$ cat config.mk
export PLATFORM = ihp-sg13g2
export DESIGN_NAME = obj_det_gen
export DESIGN_NICKNAME = d
export VERILOG_FILES = /design/src/rtl/obj_det_gen.sv
export SDC_FILE = /design/constraint.sdc
export NUM_CORES = 1
export LEC_CHECK = 0
export BUFFER_PORTS_ARGS = -buffer_cell sg13g2_buf_2
export CAP_MARGIN = 20
export CORE_ASPECT_RATIO = 0.9
export CORE_MARGIN = 20
export CORE_UTILIZATION = 48
export CTS_CLUSTER_SIZE = 4
export DETAILED_ROUTE_END_ITERATION = 8
export PLACE_DENSITY = 0.65
export REMOVE_ABC_BUFFERS = 1
export SYNTH_ARGS = -nofsm -noshare
export SYNTH_HDL_FRONTEND = slang
export SYNTH_SLANG_ARGS = --single-unit
$ cat constraint.sdc
create_clock -name pclk -period 3.9 [get_ports pclk]
set_input_delay 0 -clock pclk [delete_from_list [all_inputs] [get_ports pclk]]
set_output_delay 0 -clock pclk [all_outputs]
set_load 0.05 [all_outputs]
$ cat src/rtl/obj_det_gen.sv
// obj_det_gen: per-frame object-presence detector on the sensor pixel bus.
// Drives the IR strobe for lit frames, counts bright pixels inside a fixed
// ROI and issues one presence decision plus a one-cycle qualifier per frame.
// Optional build macro AMBIENT_SUB_EN: subtract the last unlit frame's count
// from each lit frame's count before thresholding.
module obj_det_gen #(
  parameter int unsigned X_W        = 10,
  parameter int unsigned Y_W        = 9,
  parameter int unsigned CNT_W      = 16,
  parameter int unsigned ROI_X0     = 40,
  parameter int unsigned ROI_X1     = 279,
  parameter int unsigned ROI_Y0     = 20,
  parameter int unsigned ROI_Y1     = 219,
  parameter logic [7:0]  PIX_TH     = 8'd128,
  parameter int unsigned DET_TH_ACQ = 600,
  parameter int unsigned DET_TH_TRK = 300
) (
  input  logic             pclk,
  input  logic             resetn,
  input  logic             i_fv,
  input  logic             i_lv,
  input  logic [7:0]       i_pix,
  input  logic             i_en_strobe,
  input  logic             i_search_mode,
  output logic             o_strobe,
  output logic             o_obj_det,
  output logic             o_obj_det_trig,
  output logic [CNT_W-1:0] o_bright_cnt
);

  typedef enum logic [1:0] {SYNC, IDLE, FRAME, EVAL} state_t;

  state_t           state;
  logic             fv_d;
  logic             lv_d;
  logic             frame_lit;
  logic             thr_sel;
  logic [X_W-1:0]   x;
  logic [Y_W-1:0]   y;
  logic [CNT_W-1:0] cnt;

  logic             fv_rise;
  logic             fv_fall;
  logic             lv_fall;
  logic             pix_vld;
  logic             in_roi;
  logic             bright;
  logic [CNT_W-1:0] det_thr;
  logic [CNT_W-1:0] eval_cnt;

  assign fv_rise = i_fv & ~fv_d;
  assign fv_fall = ~i_fv & fv_d;
  assign lv_fall = ~i_lv & lv_d;
  assign pix_vld = i_fv & i_lv;
  assign in_roi  = (x >= X_W'(ROI_X0)) && (x <= X_W'(ROI_X1)) &&
                   (y >= Y_W'(ROI_Y0)) && (y <= Y_W'(ROI_Y1));
  assign bright  = pix_vld && in_roi && (i_pix >= PIX_TH);
  assign det_thr = thr_sel ? CNT_W'(DET_TH_ACQ) : CNT_W'(DET_TH_TRK);

`ifdef AMBIENT_SUB_EN
  logic [CNT_W-1:0] amb_cnt;

  // Lit frames are judged on their excess over the last unlit (ambient) frame.
  assign eval_cnt = !frame_lit ? cnt :
                    (cnt > amb_cnt) ? (cnt - amb_cnt) : '0;

  // Capture the ambient count when an unlit frame is evaluated.
  always_ff @(posedge pclk or negedge resetn) begin
    if (!resetn) begin
      amb_cnt <= '0;
    end else if (state == FRAME && fv_fall && !frame_lit) begin
      amb_cnt <= cnt;
    end
  end
`else
  assign eval_cnt = cnt;
`endif

  // One-cycle delayed frame/line valid for edge detection.
  always_ff @(posedge pclk or negedge resetn) begin
    if (!resetn) begin
      fv_d <= 1'b0;
      lv_d <= 1'b0;
    end else begin
      fv_d <= i_fv;
      lv_d <= i_lv;
    end
  end

  // Frame FSM with pixel counting and registered decision outputs.
  always_ff @(posedge pclk or negedge resetn) begin
    if (!resetn) begin
      state          <= SYNC;
      frame_lit      <= 1'b0;
      thr_sel        <= 1'b0;
      x              <= '0;
      y              <= '0;
      cnt            <= '0;
      o_strobe       <= 1'b0;
      o_obj_det      <= 1'b0;
      o_obj_det_trig <= 1'b0;
      o_bright_cnt   <= '0;
    end else begin
      o_obj_det_trig <= 1'b0;
      case (state)
        // Skip any frame already in progress when reset was released.
        SYNC: begin
          if (!i_fv) state <= IDLE;
        end
        IDLE: begin
          if (fv_rise) begin
            frame_lit <= i_en_strobe;
            thr_sel   <= i_search_mode;
            x         <= '0;
            y         <= '0;
            cnt       <= '0;
            o_strobe  <= i_en_strobe;
            state     <= FRAME;
          end
        end
        FRAME: begin
          if (fv_fall) begin
            o_strobe       <= 1'b0;
            o_obj_det_trig <= 1'b1;
            o_obj_det      <= frame_lit && (eval_cnt >= det_thr);
            o_bright_cnt   <= eval_cnt;
            state          <= EVAL;
          end else begin
            if (pix_vld && (x != '1)) x <= x + X_W'(1);
            if (lv_fall) begin
              x <= '0;
              if (y != '1) y <= y + Y_W'(1);
            end
            if (bright && (cnt != '1)) cnt <= cnt + CNT_W'(1);
          end
        end
        EVAL: begin
          state <= IDLE;
        end
        default: state <= SYNC;
      endcase
    end
  end

endmodule

* Word-level counts from Yosys, hierarchy flattened *
Index checks and enable logic that the tools add are counted.

word-level totals
  register bits = 60
  input port bits = 14
  output and inout bits = 19
  word-level logic and storage cells = 83

cells by class
  add/subtract/negate cells = 3
  order comparisons = 6
  equal/unequal tests = 14
  multiplexer cells = 24
  bitwise operators = 7
  reduce and logical (&&, ||, !) cells = 17

operators by type and width
  operator                 number
  $mux W10                 5
  $mux W16                 3
  $mux W9                  4
  $pmux W16 S2             1
  $pmux W10 S2             1
  $pmux W9 S2              1
  $add A16 B1 Y16 const B  1
  $ge A16 B10 Y1           1
  $ne A16 B16 Y1 const B   1
  $ne A2 B2 Y1 const B     7
  $add A10 B1 Y10 const B  1
  $ge A10 B6 Y1 const B    1
  $le A10 B9 Y1 const B    1
  $ne A10 B10 Y1 const B   1
  $add A9 B1 Y9 const B    1
  $ge A9 B5 Y1 const B     1
  $le A9 B8 Y1 const B     1
  $ne A9 B9 Y1 const B     1
  $ge A8 B8 Y1 const B     1
  $logic_and A1 B1 Y1      8
  $pmux W2 S4              1
  $reduce_and A4 Y1        2
  $mux W2                  3
  $reduce_and A3 Y1        2
  other kinds (11)         21

* Longest topological paths before layout *
Gate-level depths: netlist of the first run.

  depth after elaboration = 10
  mapped depth = 8
  gate-level depth less buffers = 5

* Least setup slack after synthesis of the first run *
OpenSTA, ideal clock, no wires.

  kind = register to register
  start point = register cnt[3]
  end point = register cnt[5]
  library setup time = 0.129 ns
  data arrival time = 1.146 ns
  data required time = 3.771 ns
  path slack = 2.625 ns
  cell stages (with the launch flop) = 9
  path buffers = 3
  period minus slack after synthesis = 1.275 ns
  path through = dfrbpq_1 and4_1 buf_4 and4_1 buf_8 and4_1 buf_8 o21ai_1 o21ai_1

on the way
  cells in the longest elaborated chain, start to end = 4
  elaborated cells on any way between the ends = 8
  those cells by class = 1 x add/sub; 2 x eq/ne; 3 x mux; 2 x reduce/logical

ends and longest elaborated chain
  what                                                      RTL line  text
  from (decl)                                               40        logic [CNT_W-1:0] cnt;
  from (signal assigned)                                    134       if (bright && (cnt != '1)) cnt <= cnt + CNT_W'(1);
  $add A16 B1 Y16 / $ne A16 B16 Y1 (equally long branches)  134
  $mux W16 / $logic_and A1 B1 Y1 (equally long branches)    134
  $mux W16 / $ne A2 B2 Y1 (equally long branches)           -
  $pmux W16 S2 / $reduce_and A4 Y1 (equally long branches)  -

Parallel ways exist; a longest one is shown, timed or not. The select of a mux whose other input is x is not followed.
A chain may end at the register's enable or synchronous reset.

* Worst setup path in the final report of the first run *
  start point = register state[0]
  end point = register cnt[8]

on the way
  cells in the longest elaborated chain, start to end = 3
  elaborated cells on any way between the ends = 8
  those cells by class = 5 x eq/ne; 1 x mux; 2 x reduce/logical

ends and longest elaborated chain
  what                                                                 RTL line  text
  from (decl)                                                          33        state_t state;
  from (signal assigned)                                               93        state <= SYNC;
  from (signal assigned)                                               108       if (!i_fv) state <= IDLE;
  from (signal assigned)                                               118       state <= FRAME;
  $eq A2 B2 Y1 / $eq A2 B1 Y1 (equally long branches)                  105       case (state)
  $ne A2 B2 Y1 (no line) / $reduce_bool A2 Y1 (equally long branches)  -
  $reduce_and A4 Y1 (no line)                                          -

Parallel ways exist; a longest one is shown, timed or not.

==> summary.md, run 1 <==
The run finished, with violations left. The final reports fail on max-fanout violations. The setup-violating endpoint count in the final report was 0; the number of hold-slack violations in the final timing report was 0. The data arrival time of the critical path is 1.87 ns, and the total number of vias is 2626. After clock tree synthesis, the repair step resized 0 gates. In this run the remaining antenna-violating nets after routing total 0.

The number of instances in the synthesized netlist was 340; the max capacitance violation total was 0. The length in cells of the worst reg-to-reg path is 7, and the number of register bits inferred by synthesis is 60. Dividing the detail-routed via count by the number of cells gives 6.63. The tools report the number of antenna violations at the first check in global routing as 0. The die area was 22100 µm²; the final hold slack was 0.0949 ns.

The tools report the total negative slack for setup checks as 0 ns. Clock skew after layout: 0.00517 ns. By area the synthesized netlist is led by sg13g2_dfrbpq_1, sg13g2_o21ai_1, sg13g2_nand2_1, sg13g2_mux2_1, sg13g2_nand3_1. For the initial core utilization, the log shows 0.504. The minimum clock period after layout is 1.66 ns.

For the pin with the worst max-slew slack, the measured transition is 0.432 ns. The max-fanout violation count was 1; the fraction of final layout cells with drive strength greater than 1 was 0.109. The dominant register cell in the synthesized netlist was sg13g2_dfrbpq_1. After the last flow step, the layout net total stands at 408.

In this run the worst hold path is classified as in -> reg. The total congestion overflow is 0. Wire length of the first global-routing pass: 15.9 mm.

Die width: 154 µm. The die is 143 µm tall. The clock net in this run drives a total of 60 sinks. The run gives 11200 µm² as the area inside the core boundary.

Setup repair after global routing left no endpoint under its margin. TritonCTS built the clock tree. Counting instances in the post-synthesis netlist gives the leading cell types as sg13g2_dfrbpq_1, sg13g2_nand2_1, sg13g2_o21ai_1, sg13g2_nand3_1, sg13g2_nor2_1. The worst setup path is captured at a flop.

The run gives 17 as the pin count of the biggest net entering global routing. The routed wire length per instance works out to 24.1 µm. By instance count, the leading cell after synthesis is sg13g2_dfrbpq_1. The number of buffers added for setup after CTS was 0; the maximum fanout along the worst path was 8. The detailed-router iteration count before antenna repair was 4; the maximum vdd ir drop was 2850 µV. The number of H-tree levels came out at 4. The biggest area contributor in the post-synthesis netlist is sg13g2_dfrbpq_1. The Metal4 global-route usage came out at 0. The root buffer selected by CTS was sg13g2_buf_4. Averaged over all synthesized cells, the footprint is 16.6 µm².

Wires add up to 9.55 mm. Dividing total power by cell area gives a power density of 270 nW/µm². For the relative slew slack, the log shows 0.828. The part of the Yosys area used for sequential elements is 0.519, and the clock-pin slew on the worst setup and hold paths is 0.03 ns.

The post-route clock period utilization is 0.426, and the number of global-route vias before repair is 2634. Fill cells in the final layout number 611. The run gives 0 as the total count of max-transition violations in the final report. Counting distinct cell types in the post-synthesis netlist gives 29. The post-synthesis cell area was 5660 µm²; the global-route track usage on Metal2 was 0.154. The final antenna diode count came out at 0. The logs give 0.469 for the weighted congestion at the end of routability-driven global placement and 7.02 mm for the post-detailed-placement half-perimeter wirelength.

In this run, post-CTS hold repair placed 5 buffers. In this run, the number of DRC markers left after iteration 0 of detailed routing was 134. The area growth from synthesis to layout was 12.5%; the total clock buffers created by CTS was 17. The sort of element at the start of the critical path was a flop.

The area share of the largest cell type after synthesis was 0.519; the row count was 26. For this design the static power due to leakage is 339 nW. Based on the critical path, the design can be clocked at up to 602 MHz. In this run the count of I/O pins placed on the die edge is 33. By startpoint and endpoint, the worst setup path is classified as reg -> reg. After global routing, the most crowded layer is Metal2.

The total of buffers placed on input and output ports was 25; the total number of yosys warnings was 1. The run gives 2 as the buffer levels on the longest clock path. Clock latency on the worst-skew pair, taken at its later pin, is 0.33 ns. For the critical path data required time, the log shows 4.10 ns. The logs give 0 for the number of design rule violations left after detail routing and 0.0630 for the combined global-route utilization of all metal layers.

The logs give 0 for the number of well-tap cells placed and 0.104 for the Metal3 demand-to-capacity share in global routing. The worst hold path passes through 6 cells.
-- through the flow --
step / std cells / total power, mW / utilization / setup slack [ns] / instance area (µm²)
final: 396 / 1.72 / 0.567 / 2.24 / 6370
after global routing: 396 / 1.78 / 0.567 / 2.06 / 6370
after floorplan: 323 / 1.16 / - / 2.31 / 5480
after CTS: 396 / 1.73 / 0.567 / 2.25 / 6370
after global placement: 370 / 1.23 / 0.523 / 2.26 / 5870
after detailed placement: 370 / 1.24 / 0.523 / 2.27 / 5870
-- state kept, by name, summed over array words and instances, names as in the netlist, 2 cells and up --
name,flops
o_bright_cnt,16
state,2
x,10
y,9
cnt,16
-- cell usage in the layout (no fill, tap or decap) --
master / count
sg13g2_nor2b_1: 2
sg13g2_inv_1: 24
sg13g2_nand3_1: 23
sg13g2_and4_1: 7
sg13g2_o21ai_1: 31
sg13g2_buf_8: 16
sg13g2_nor2_1: 21
sg13g2_and2_1: 12
sg13g2_xnor2_1: 5
sg13g2_or2_1: 6
sg13g2_a21oi_1: 18
sg13g2_and3_1: 2
sg13g2_or4_1: 1
sg13g2_nand3b_1: 4
sg13g2_nand2b_1: 10
sg13g2_buf_1: 22
sg13g2_buf_2: 25
sg13g2_nor2b_2: 1
sg13g2_a21o_1: 4
sg13g2_a221oi_1: 5
sg13g2_nor4_1: 3
sg13g2_buf_4: 1
sg13g2_or3_1: 6
sg13g2_dlygate4sd3_1: 5
sg13g2_a22oi_1: 10
sg13g2_mux2_1: 13
sg13g2_dfrbpq_1: 60
sg13g2_nand2_1: 33
sg13g2_nor3_1: 10
sg13g2_nand4_1: 16
-- cell type report --
class	instances	area, µm²	share of cell area
Clock buffer	17	392	0.0616
Clock inverter	4	21.8	0.00342
Inverter	20	109	0.0171
Multi-Input combinational cell	243	2440	0.383
Sequential cell	60	2940	0.462
Timing Repair Buffer	52	468	0.0735
-- cells by family (layout without fill, tap and decap cells) --
| group | after synthesis | in the layout | synth area share |
|---|---|---|---|
| multiplexers | 13 | 13 | 0.0417 |
| AO/OA/AOI/OAI | 68 | 68 | 0.119 |
| buffers and inverters | 37 | 93 | 0.0503 |
| XOR/XNOR | 5 | 5 | 0.0128 |
| flip-flops | 60 | 60 | 0.519 |
| AND/OR/NAND/NOR | 157 | 157 | 0.256 |
-- critical path, stage by stage (launching register included) --
cell and delay (ns):
sg13g2_dfrbpq_1 0.23, sg13g2_nand2b_1 0.20, sg13g2_nor4_1 0.23, sg13g2_nand4_1 0.29, sg13g2_buf_1 0.19, sg13g2_buf_1 0.16
sg13g2_or3_1 0.17, sg13g2_nand4_1 0.05
-- worst paths after layout --
kind / startpoint / endpoint / slack, ns
max: state[0] / cnt[8] / 2.24
min: i_pix[7] / cnt[12] / 0.09
min reg2reg: o_bright_cnt[1] / o_bright_cnt[1] / 0.28
max reg2reg: state[0] / cnt[8] / 2.24
min in group asynchronous: resetn / o_obj_det_trig / 0.24
max in group asynchronous: resetn / cnt[13] / 2.87
-- metal layers --
layer   routed length, µm  vias to the layer above  share of wire
Metal3               4390                       44           0.46
Metal1                  -                     1362              -
Metal4                201                        0          0.021
Metal2               4970                     1220           0.52
Metal5                  0                        -              0
-- power by group --
group / total [mW] / switching, mW / internal (mW)
sequential: 1.02 / 0.0573 / 0.961
clock: 0.485 / 0.174 / 0.311
combinational: 0.214 / 0.136 / 0.0774
total: 1.72 / 0.367 / 1.35
(Power assumes the default switching activity.)
==> run 2: changes to the inputs <==
PLACE_DENSITY = 0.67   (was 0.65)
clock period = 1.5 ns   (was 3.9 ns; I/O delays follow)
==> run 2 against run 1 <==
Effect of this change:
- the run still ends with max-fanout violations unresolved
- largest cell class unchanged
- register-to-register slack lost 2.1 ns
- routed wire length grew 0.26%
- count of clock-buffer cells in the layout is the same
- sequential power grew to 2.6 times the previous value
- global-route usage is essentially flat
- combinational power grew to 2.6 times the previous value
- cell count grew 4.0%
- final area grew 1.9%
- worst hold slack gained 0.057 ns
- flip-flop and latch count is the same
- via count shrank 0.50%
==> summary.md, run 2 (synthesis gave the netlist of run 1 again) <==
The run gives 0 (unchanged) as the number of hold-slack violations in the final timing report. The total of buffers placed on input and output ports was 25 (unchanged); the clock share of power was 0.280 (-0.003). The tools report the final antenna diode count as 0 (unchanged).

The die outline height is 143 µm (unchanged). The run gives 0 (unchanged) as the number of buffers added for setup after CTS. The tools report the root buffer selected by CTS as sg13g2_buf_4. The max-fanout violation count is 1 (unchanged).

The area growth from synthesis to layout was 14.6%. The critical path in this run is classified as reg -> reg. For the number of design rule violations left after detail routing, the log shows 0 (unchanged).

The final reports fail on max-fanout violations. The final net count came out at 424 (+3.9%). For the number of nets with antenna violations after routing, the log shows 0 (unchanged).

The row count was 26 (unchanged); the number of clock sinks was 60 (unchanged). The tools report the max capacitance violation total as 0 (unchanged). The logs give 612 (+0.16%) for the number of fill cells and 328 nW (-3.1%) for the standby leakage power. The initial core utilization was 0.504 (unchanged); the die width was 154 µm (unchanged).

Number of H-tree levels: 4 (unchanged). The largest registers in the layout are cnt (16), o_bright_cnt (16), x (10). The area inside the core boundary was 11200 µm² (unchanged). In the layout the commonest cells are sg13g2_dfrbpq_1, sg13g2_buf_1, sg13g2_nand2_1.

For the combined global-route utilization of all metal layers, the log shows 0.0628 (-0.000183). The detailed-routing wirelength on Metal2 is 5.04 mm (+1.5%). The tools report the number of well-tap cells placed as 0 (unchanged). The slew at the pin closest to its max-slew limit was 0.323 ns (-0.109 ns); the post-detailed-placement half-perimeter wirelength was 7.16 mm (+2.1%).

The logs give 9.58 mm (+0.26%) for the total wire length and 4 (unchanged) for the detailed-router iteration count before antenna repair. The maximum fanout along the worst path is 8 (unchanged), and the number of global-route vias before repair is 2724 (+3.4%). The worst setup slack before clock tree synthesis was 0.175 ns (-2.09 ns).

Setup repair after global routing left no endpoint under its margin. For the maximum vdd ir drop, the log shows 5940 µV (+110%). The logs give 0.593 (about the same) for the relative contribution of sequential cells to total power and 0.127 (+0.003) for the part of the total power dissipated in combinational logic. For the pin count of the biggest net entering global routing, the log shows 17 (unchanged).

DRC violation total after the first TritonRoute iteration: 164 (+22%). In this run the worst hold path is classified as in -> reg. The total number of vias came out at 2613 (-0.50%). The buffer levels on the longest clock path came out at 2 (unchanged). The worst setup path is captured at a flop. In this run the top signal layer used is Metal4.

The clock-pin slew on the worst setup and hold paths was 0.03 ns (about the same); the fraction of final layout cells with drive strength greater than 1 was 0.114 (+0.00549). The most common cell after layout, fill and taps aside was sg13g2_dfrbpq_1. The minimum clock period after layout came out at 1.33 ns (-0.327 ns). The total count of max-transition violations in the final report is 0 (unchanged), and the sum of Metal3 wire segment lengths after detailed routing is 4.37 mm (-0.39%). The run gives 15.9 mm (about the same) as the wire length of the first global-routing pass. TritonCTS built the clock tree.

The logs give 0.166 ns (-2.07 ns) for the post-layout worst setup margin and 750 MHz (+25%) for the achievable frequency. The data arrival time of the critical path was 1.53 ns (-0.34 ns). The clock skew after layout is 0.00348 ns (-0.00169 ns), and the setup-violating endpoint count in the final report is 0 (unchanged). The tools report the final hold slack as 0.152 ns (+0.0569 ns). The weighted congestion at the end of routability-driven global placement is 0.472 (+0.58%), and the number of antenna violations at the first check in global routing is 0 (unchanged). The clock latency reported for the late side of the worst-skew pair is 0.32 ns (about the same), and the relative slew slack is 0.871 (+0.0435). The switching component of the power is 939 µW (+160%). The flow ran to the end, but the final reports show violations.

The via-per-instance ratio is 6.34 (-4.4%), and the routed wire length per instance is 23.2 µm (-3.6%). The tools report the critical path data required time as 1.69 ns (-2.41 ns). The worst setup path is launched from a flop. The total congestion overflow is 0 (unchanged). The I/O pin total is 33 (unchanged), and the routed length on Metal4 is 169 µm (-16%). The fraction of power spent switching nets came out at 0.211 (-0.00299).

Total power per unit cell area: 686 nW/µm² (+150%). The logs give 3.51 mW (+160%) for the cell-internal power and 17 (unchanged) for the total clock buffers created by CTS. The die area is 22100 µm² (unchanged). The post-route clock period utilization works out to 0.889 (+0.463).
-- run 2: cell types whose count changed in the layout (fill, tap and decap cells not counted), sizes merged --
cell and change:
buf +16
-- run 2: final timing paths --
path                            startpoint              end  slack [ns]  depth (start not counted)
setup / recovery                    cnt[8]           cnt[5]        0.17                          5
hold / removal                    i_pix[7]           cnt[1]        0.15                          6
max in group asynchronous           resetn  o_bright_cnt[2]        0.72                          4
setup reg to reg                    cnt[8]           cnt[5]        0.17                          5
hold reg to reg            o_bright_cnt[5]  o_bright_cnt[5]        0.28                          2
min in group asynchronous           resetn             y[4]        0.27                          2
-- run 2: area by class of cell --
type / count / area [µm²] / share of cell area
clock buffers: 17 / 392 / 0.0604
clock inverters: 4 / 21.8 / 0.00335
inverters: 20 / 109 / 0.0168
multi-input cells: 243 / 2440 / 0.375
flip-flops and latches: 60 / 2940 / 0.453
repair buffers: 68 / 591 / 0.0911
-- run 2: worst max-delay path, cell delays in order, from the launching register on --
cell,delay [ns]
sg13g2_dfrbpq_1,0.25
sg13g2_and4_1,0.18
sg13g2_and4_1,0.23
sg13g2_and4_1,0.28
sg13g2_o21ai_1,0.16
sg13g2_o21ai_1,0.11
-- run 2: layer usage --
layer,vias up,global-route usage
Metal5,-,0
Metal4,0,0
Metal3,38,0.103
Metal2,1182,0.155
Metal1,1393,-
-- run 2: stage by stage --
step           total power, mW  setup TNS [ns]  utilization  instances  area (µm²)
6_report                  4.45               0        0.578        412        6490
5_1_grt                   4.63               0        0.578        412        6490
4_1_cts                   4.49               0        0.578        412        6490
3_5_place_dp              3.23               0        0.534        386        5990
3_3_place_gp              3.21               0        0.534        386        5990
2_1_floorplan             3.02          -0.582            -        323        5480
-- run 2: what timing repair did --
item                                    CTS  global route
endpoints found under the hold margin    11             0
endpoints found under the setup margin    0             0
hold buffers                              5             0
resized for setup                         0             0
-- run 2: power groups by stage --
| stage | combinational [mW] | sequential [mW] | clock, mW |
|---|---|---|---|
| global placement | 0.558 | 2.66 | 0 |
| floorplan | 0.240 | 2.78 | 0 |
| CTS | 0.576 | 2.64 | 1.27 |
| global route | 0.627 | 2.67 | 1.34 |
| finish | 0.566 | 2.64 | 1.25 |
| detailed placement | 0.567 | 2.66 | 0 |
==> run 3: changes to the inputs <==
PLACE_DENSITY = 0.65   (was 0.67)
clock period = 1.44 ns   (was 1.5 ns; I/O delays follow)
==> run 3 against run 2 <==
Effect of this change:
- the run still ends with max-fanout violations unresolved
- final area up 0.67%
- global-route usage up 0.064 points
- fmax down 0.49%
- critical path type unchanged
- critical endpoint is now cnt[6]
==> summary.md, run 3 (synthesis gave the netlist of run 1 again) <==
The flow ran to the end, but the final reports show violations. The final reports fail on max-fanout violations. The combined global-route utilization of all metal layers was 0.0634 (+0.000640). Slew at the pin closest to its max-slew limit: 0.345 ns (+0.0227 ns). The clock-pin slew on the worst setup and hold paths works out to 0.03 ns (about the same). The achievable frequency was 746 MHz (-0.49%). The worst hold path depth was 6 (unchanged); the buffer levels on the longest clock path was 2 (unchanged). The tools report the number of instances resized during post-cts repair as 0 (unchanged). Weighted congestion at the end of routability-driven global placement: 0.470 (-0.45%). For the die area, the log shows 22100 µm² (unchanged).

The via-per-instance ratio is 6.34 (about the same). The clock skew after layout is 0.00269 ns (-0.000786 ns). Launch point of the worst reg-to-reg path: x[5]. TritonCTS built the clock tree. The combined buffer and inverter count along the critical path works out to 2 (+2). The die outline height came out at 143 µm (unchanged). The worst min-delay path class was in -> reg. The relative slew slack was 0.862 (-0.00904); the number of hold-slack violations in the final timing report was 0 (unchanged). The total number of vias came out at 2638 (+0.96%). The tools report the total clock buffers created by CTS as 17 (unchanged).

The signal on the critical path passes through or3_1, o21ai_1, nand4_1, buf_1, buf_1, nand3_1, nand4_1. The logs give 0 (unchanged) for the total count of max-transition violations in the final report and 151 (-7.9%) for the DRC violation total after the first TritonRoute iteration. In the layout the commonest cells are sg13g2_dfrbpq_1, sg13g2_buf_1, sg13g2_nand2_1. The total of buffers placed on input and output ports was 25 (unchanged). The largest stage delay on the critical path works out to 0.22 ns (-0.06 ns). The setup slack on the worst flop-to-flop path is 0.1 ns (-0.07 ns). The area inside the core boundary is 11200 µm² (unchanged), and the number of well-tap cells placed is 0 (unchanged).

The tools report the final core area utilization as 0.582 (+0.00388). The pin count of the biggest net entering global routing came out at 17 (unchanged). The startpoint identified for the worst hold timing path is i_pix[7]. For the max-fanout violation count, the log shows 1 (unchanged). STA classifies the critical path startpoint as a flop.

The number of antenna violations at the first check in global routing is 0 (unchanged), and the total power per unit cell area is 712 nW/µm² (+3.8%). The tools report the number of nets with antenna violations after routing as 0 (unchanged). The setup-violating endpoint count in the final report is 0 (unchanged). The minimum clock period after layout works out to 1.34 ns (+0.00660 ns). The post-route clock period utilization is 0.931 (+0.0416), and the routed wire length per instance is 23.2 µm (-0.30%). The initial core utilization was 0.504 (unchanged). For the row count, the log shows 26 (unchanged). The worst setup path is captured at a flop. Maximum fanout along the worst path: 8 (unchanged). The tools report the max capacitance violation total as 0 (unchanged). Slowest stage cell on the critical path: sg13g2_dfrbpq_1.

The number of clock sinks was 60 (unchanged). The run gives 0 (unchanged) as the total congestion overflow. The length in cells of the worst reg-to-reg path was 7 (+2); the number of fill cells was 610 (-0.33%). Leaving out fill and tap cells, the most frequent cell in the layout is sg13g2_dfrbpq_1.

The worst hold endpoint is cnt[12]. The number of H-tree levels is 4 (unchanged). For the data arrival time of the critical path, the log shows 1.53 ns (about the same).

The gate family responsible for the most delay along the worst path was simple AND/OR/NAND/NOR gates. The final net count was 428 (+0.94%); the fraction of final layout cells with drive strength greater than 1 was 0.118 (+0.00371). The number of buffers added for setup after CTS is 0 (unchanged), and the post-detailed-placement half-perimeter wirelength is 7.25 mm (+1.2%).

The run gives 9.64 mm (+0.67%) as the total wire length. The I/O pin total is 33 (unchanged). The tools report the maximum vdd ir drop as 14200 µV (+140%). For the clock latency reported for the late side of the worst-skew pair, the log shows 0.33 ns (about the same).

In this run the clock root is driven by a sg13g2_buf_4. The setup path with the least slack is of type reg -> reg. From synthesis to final layout, the design area changed by 15.4%. In this run the critical register-to-register path is captured at cnt[6]. The number of design rule violations left after detail routing was 0 (unchanged); the critical path data required time was 1.63 ns (-0.06 ns). The tools report the standby leakage power as 329 nW (+0.15%). The number of global-route vias before repair is 2731 (+0.26%). Setup repair after global routing left no endpoint under its margin. The largest registers in the layout are cnt (16), o_bright_cnt (16), x (10).

The wire length of the first global-routing pass came out at 15.9 mm (-0.23%). The final hold slack was 0.113 ns (-0.0386 ns); the die width was 154 µm (unchanged). For the detailed-router iteration count before antenna repair, the log shows 4 (unchanged). The final antenna diode count is 0 (unchanged).
==> run 3: cell count changes in the layout (fill, tap and decap cells not counted) <==
cell          change
sg13g2_buf_4      +2
sg13g2_buf_1      +2
==> run 3: worst max-delay path by stage <==
stage / slack [ns] / cells after the start / to / startpoint
after global routing: 0.007 / 7 / cnt[6] / x[5]
after CTS: 0.10 / 7 / cnt[6] / x[5]
after global placement: 0.14 / 7 / cnt[6] / x[5]
after detailed placement: 0.10 / 7 / cnt[6] / x[5]
after floorplan: -0.15 / 5 / cnt[11] / state[0]
final: 0.1 / 7 / cnt[6] / x[5]
==> run 3: routing by layer <==
layer / GRT usage / wire length (µm)
Metal4: 0 / 267
Metal5: 0 / 0
Metal3: 0.103 / 4320
Metal2: 0.158 / 5050
==> run 3: through the flow <==
step	std cells	setup slack, ns	area, µm²	power [mW]	TNS, ns
after floorplan	323	-0.152	5480	3.14	-1.61
after global placement	390	0.145	6040	3.35	0
after detailed placement	390	0.105	6040	3.37	0
after CTS	416	0.104	6530	4.69	0
after global routing	416	0.00698	6530	4.83	0
final	416	0.0996	6530	4.65	0
==> run 3: what timing repair did <==
item	CTS	global route
hold buffers	5	0
setup endpoints to repair	0	0
endpoints found under the hold margin	11	0
==> run 3: cell type report <==
class	count	area, µm²	share of cell area
Clock buffer	17	392	0.0600
Multi-Input combinational cell	243	2440	0.373
Timing Repair Buffer	72	635	0.0972
Sequential cell	60	2940	0.450
Inverter	20	109	0.0167
Clock inverter	4	21.8	0.00333
==> run 3: where the power goes <==
group          switching, mW  internal [mW]
clock                  0.462          0.843
sequential             0.138           2.60
combinational          0.386          0.221
==> run 3: tightest hold or removal path, stage by stage <==
cell             delay, ns
sg13g2_buf_2          0.06
sg13g2_nand2b_1       0.04
sg13g2_nor4_1         0.04
sg13g2_and4_1         0.15
sg13g2_nand4_1        0.08
sg13g2_o21ai_1        0.04
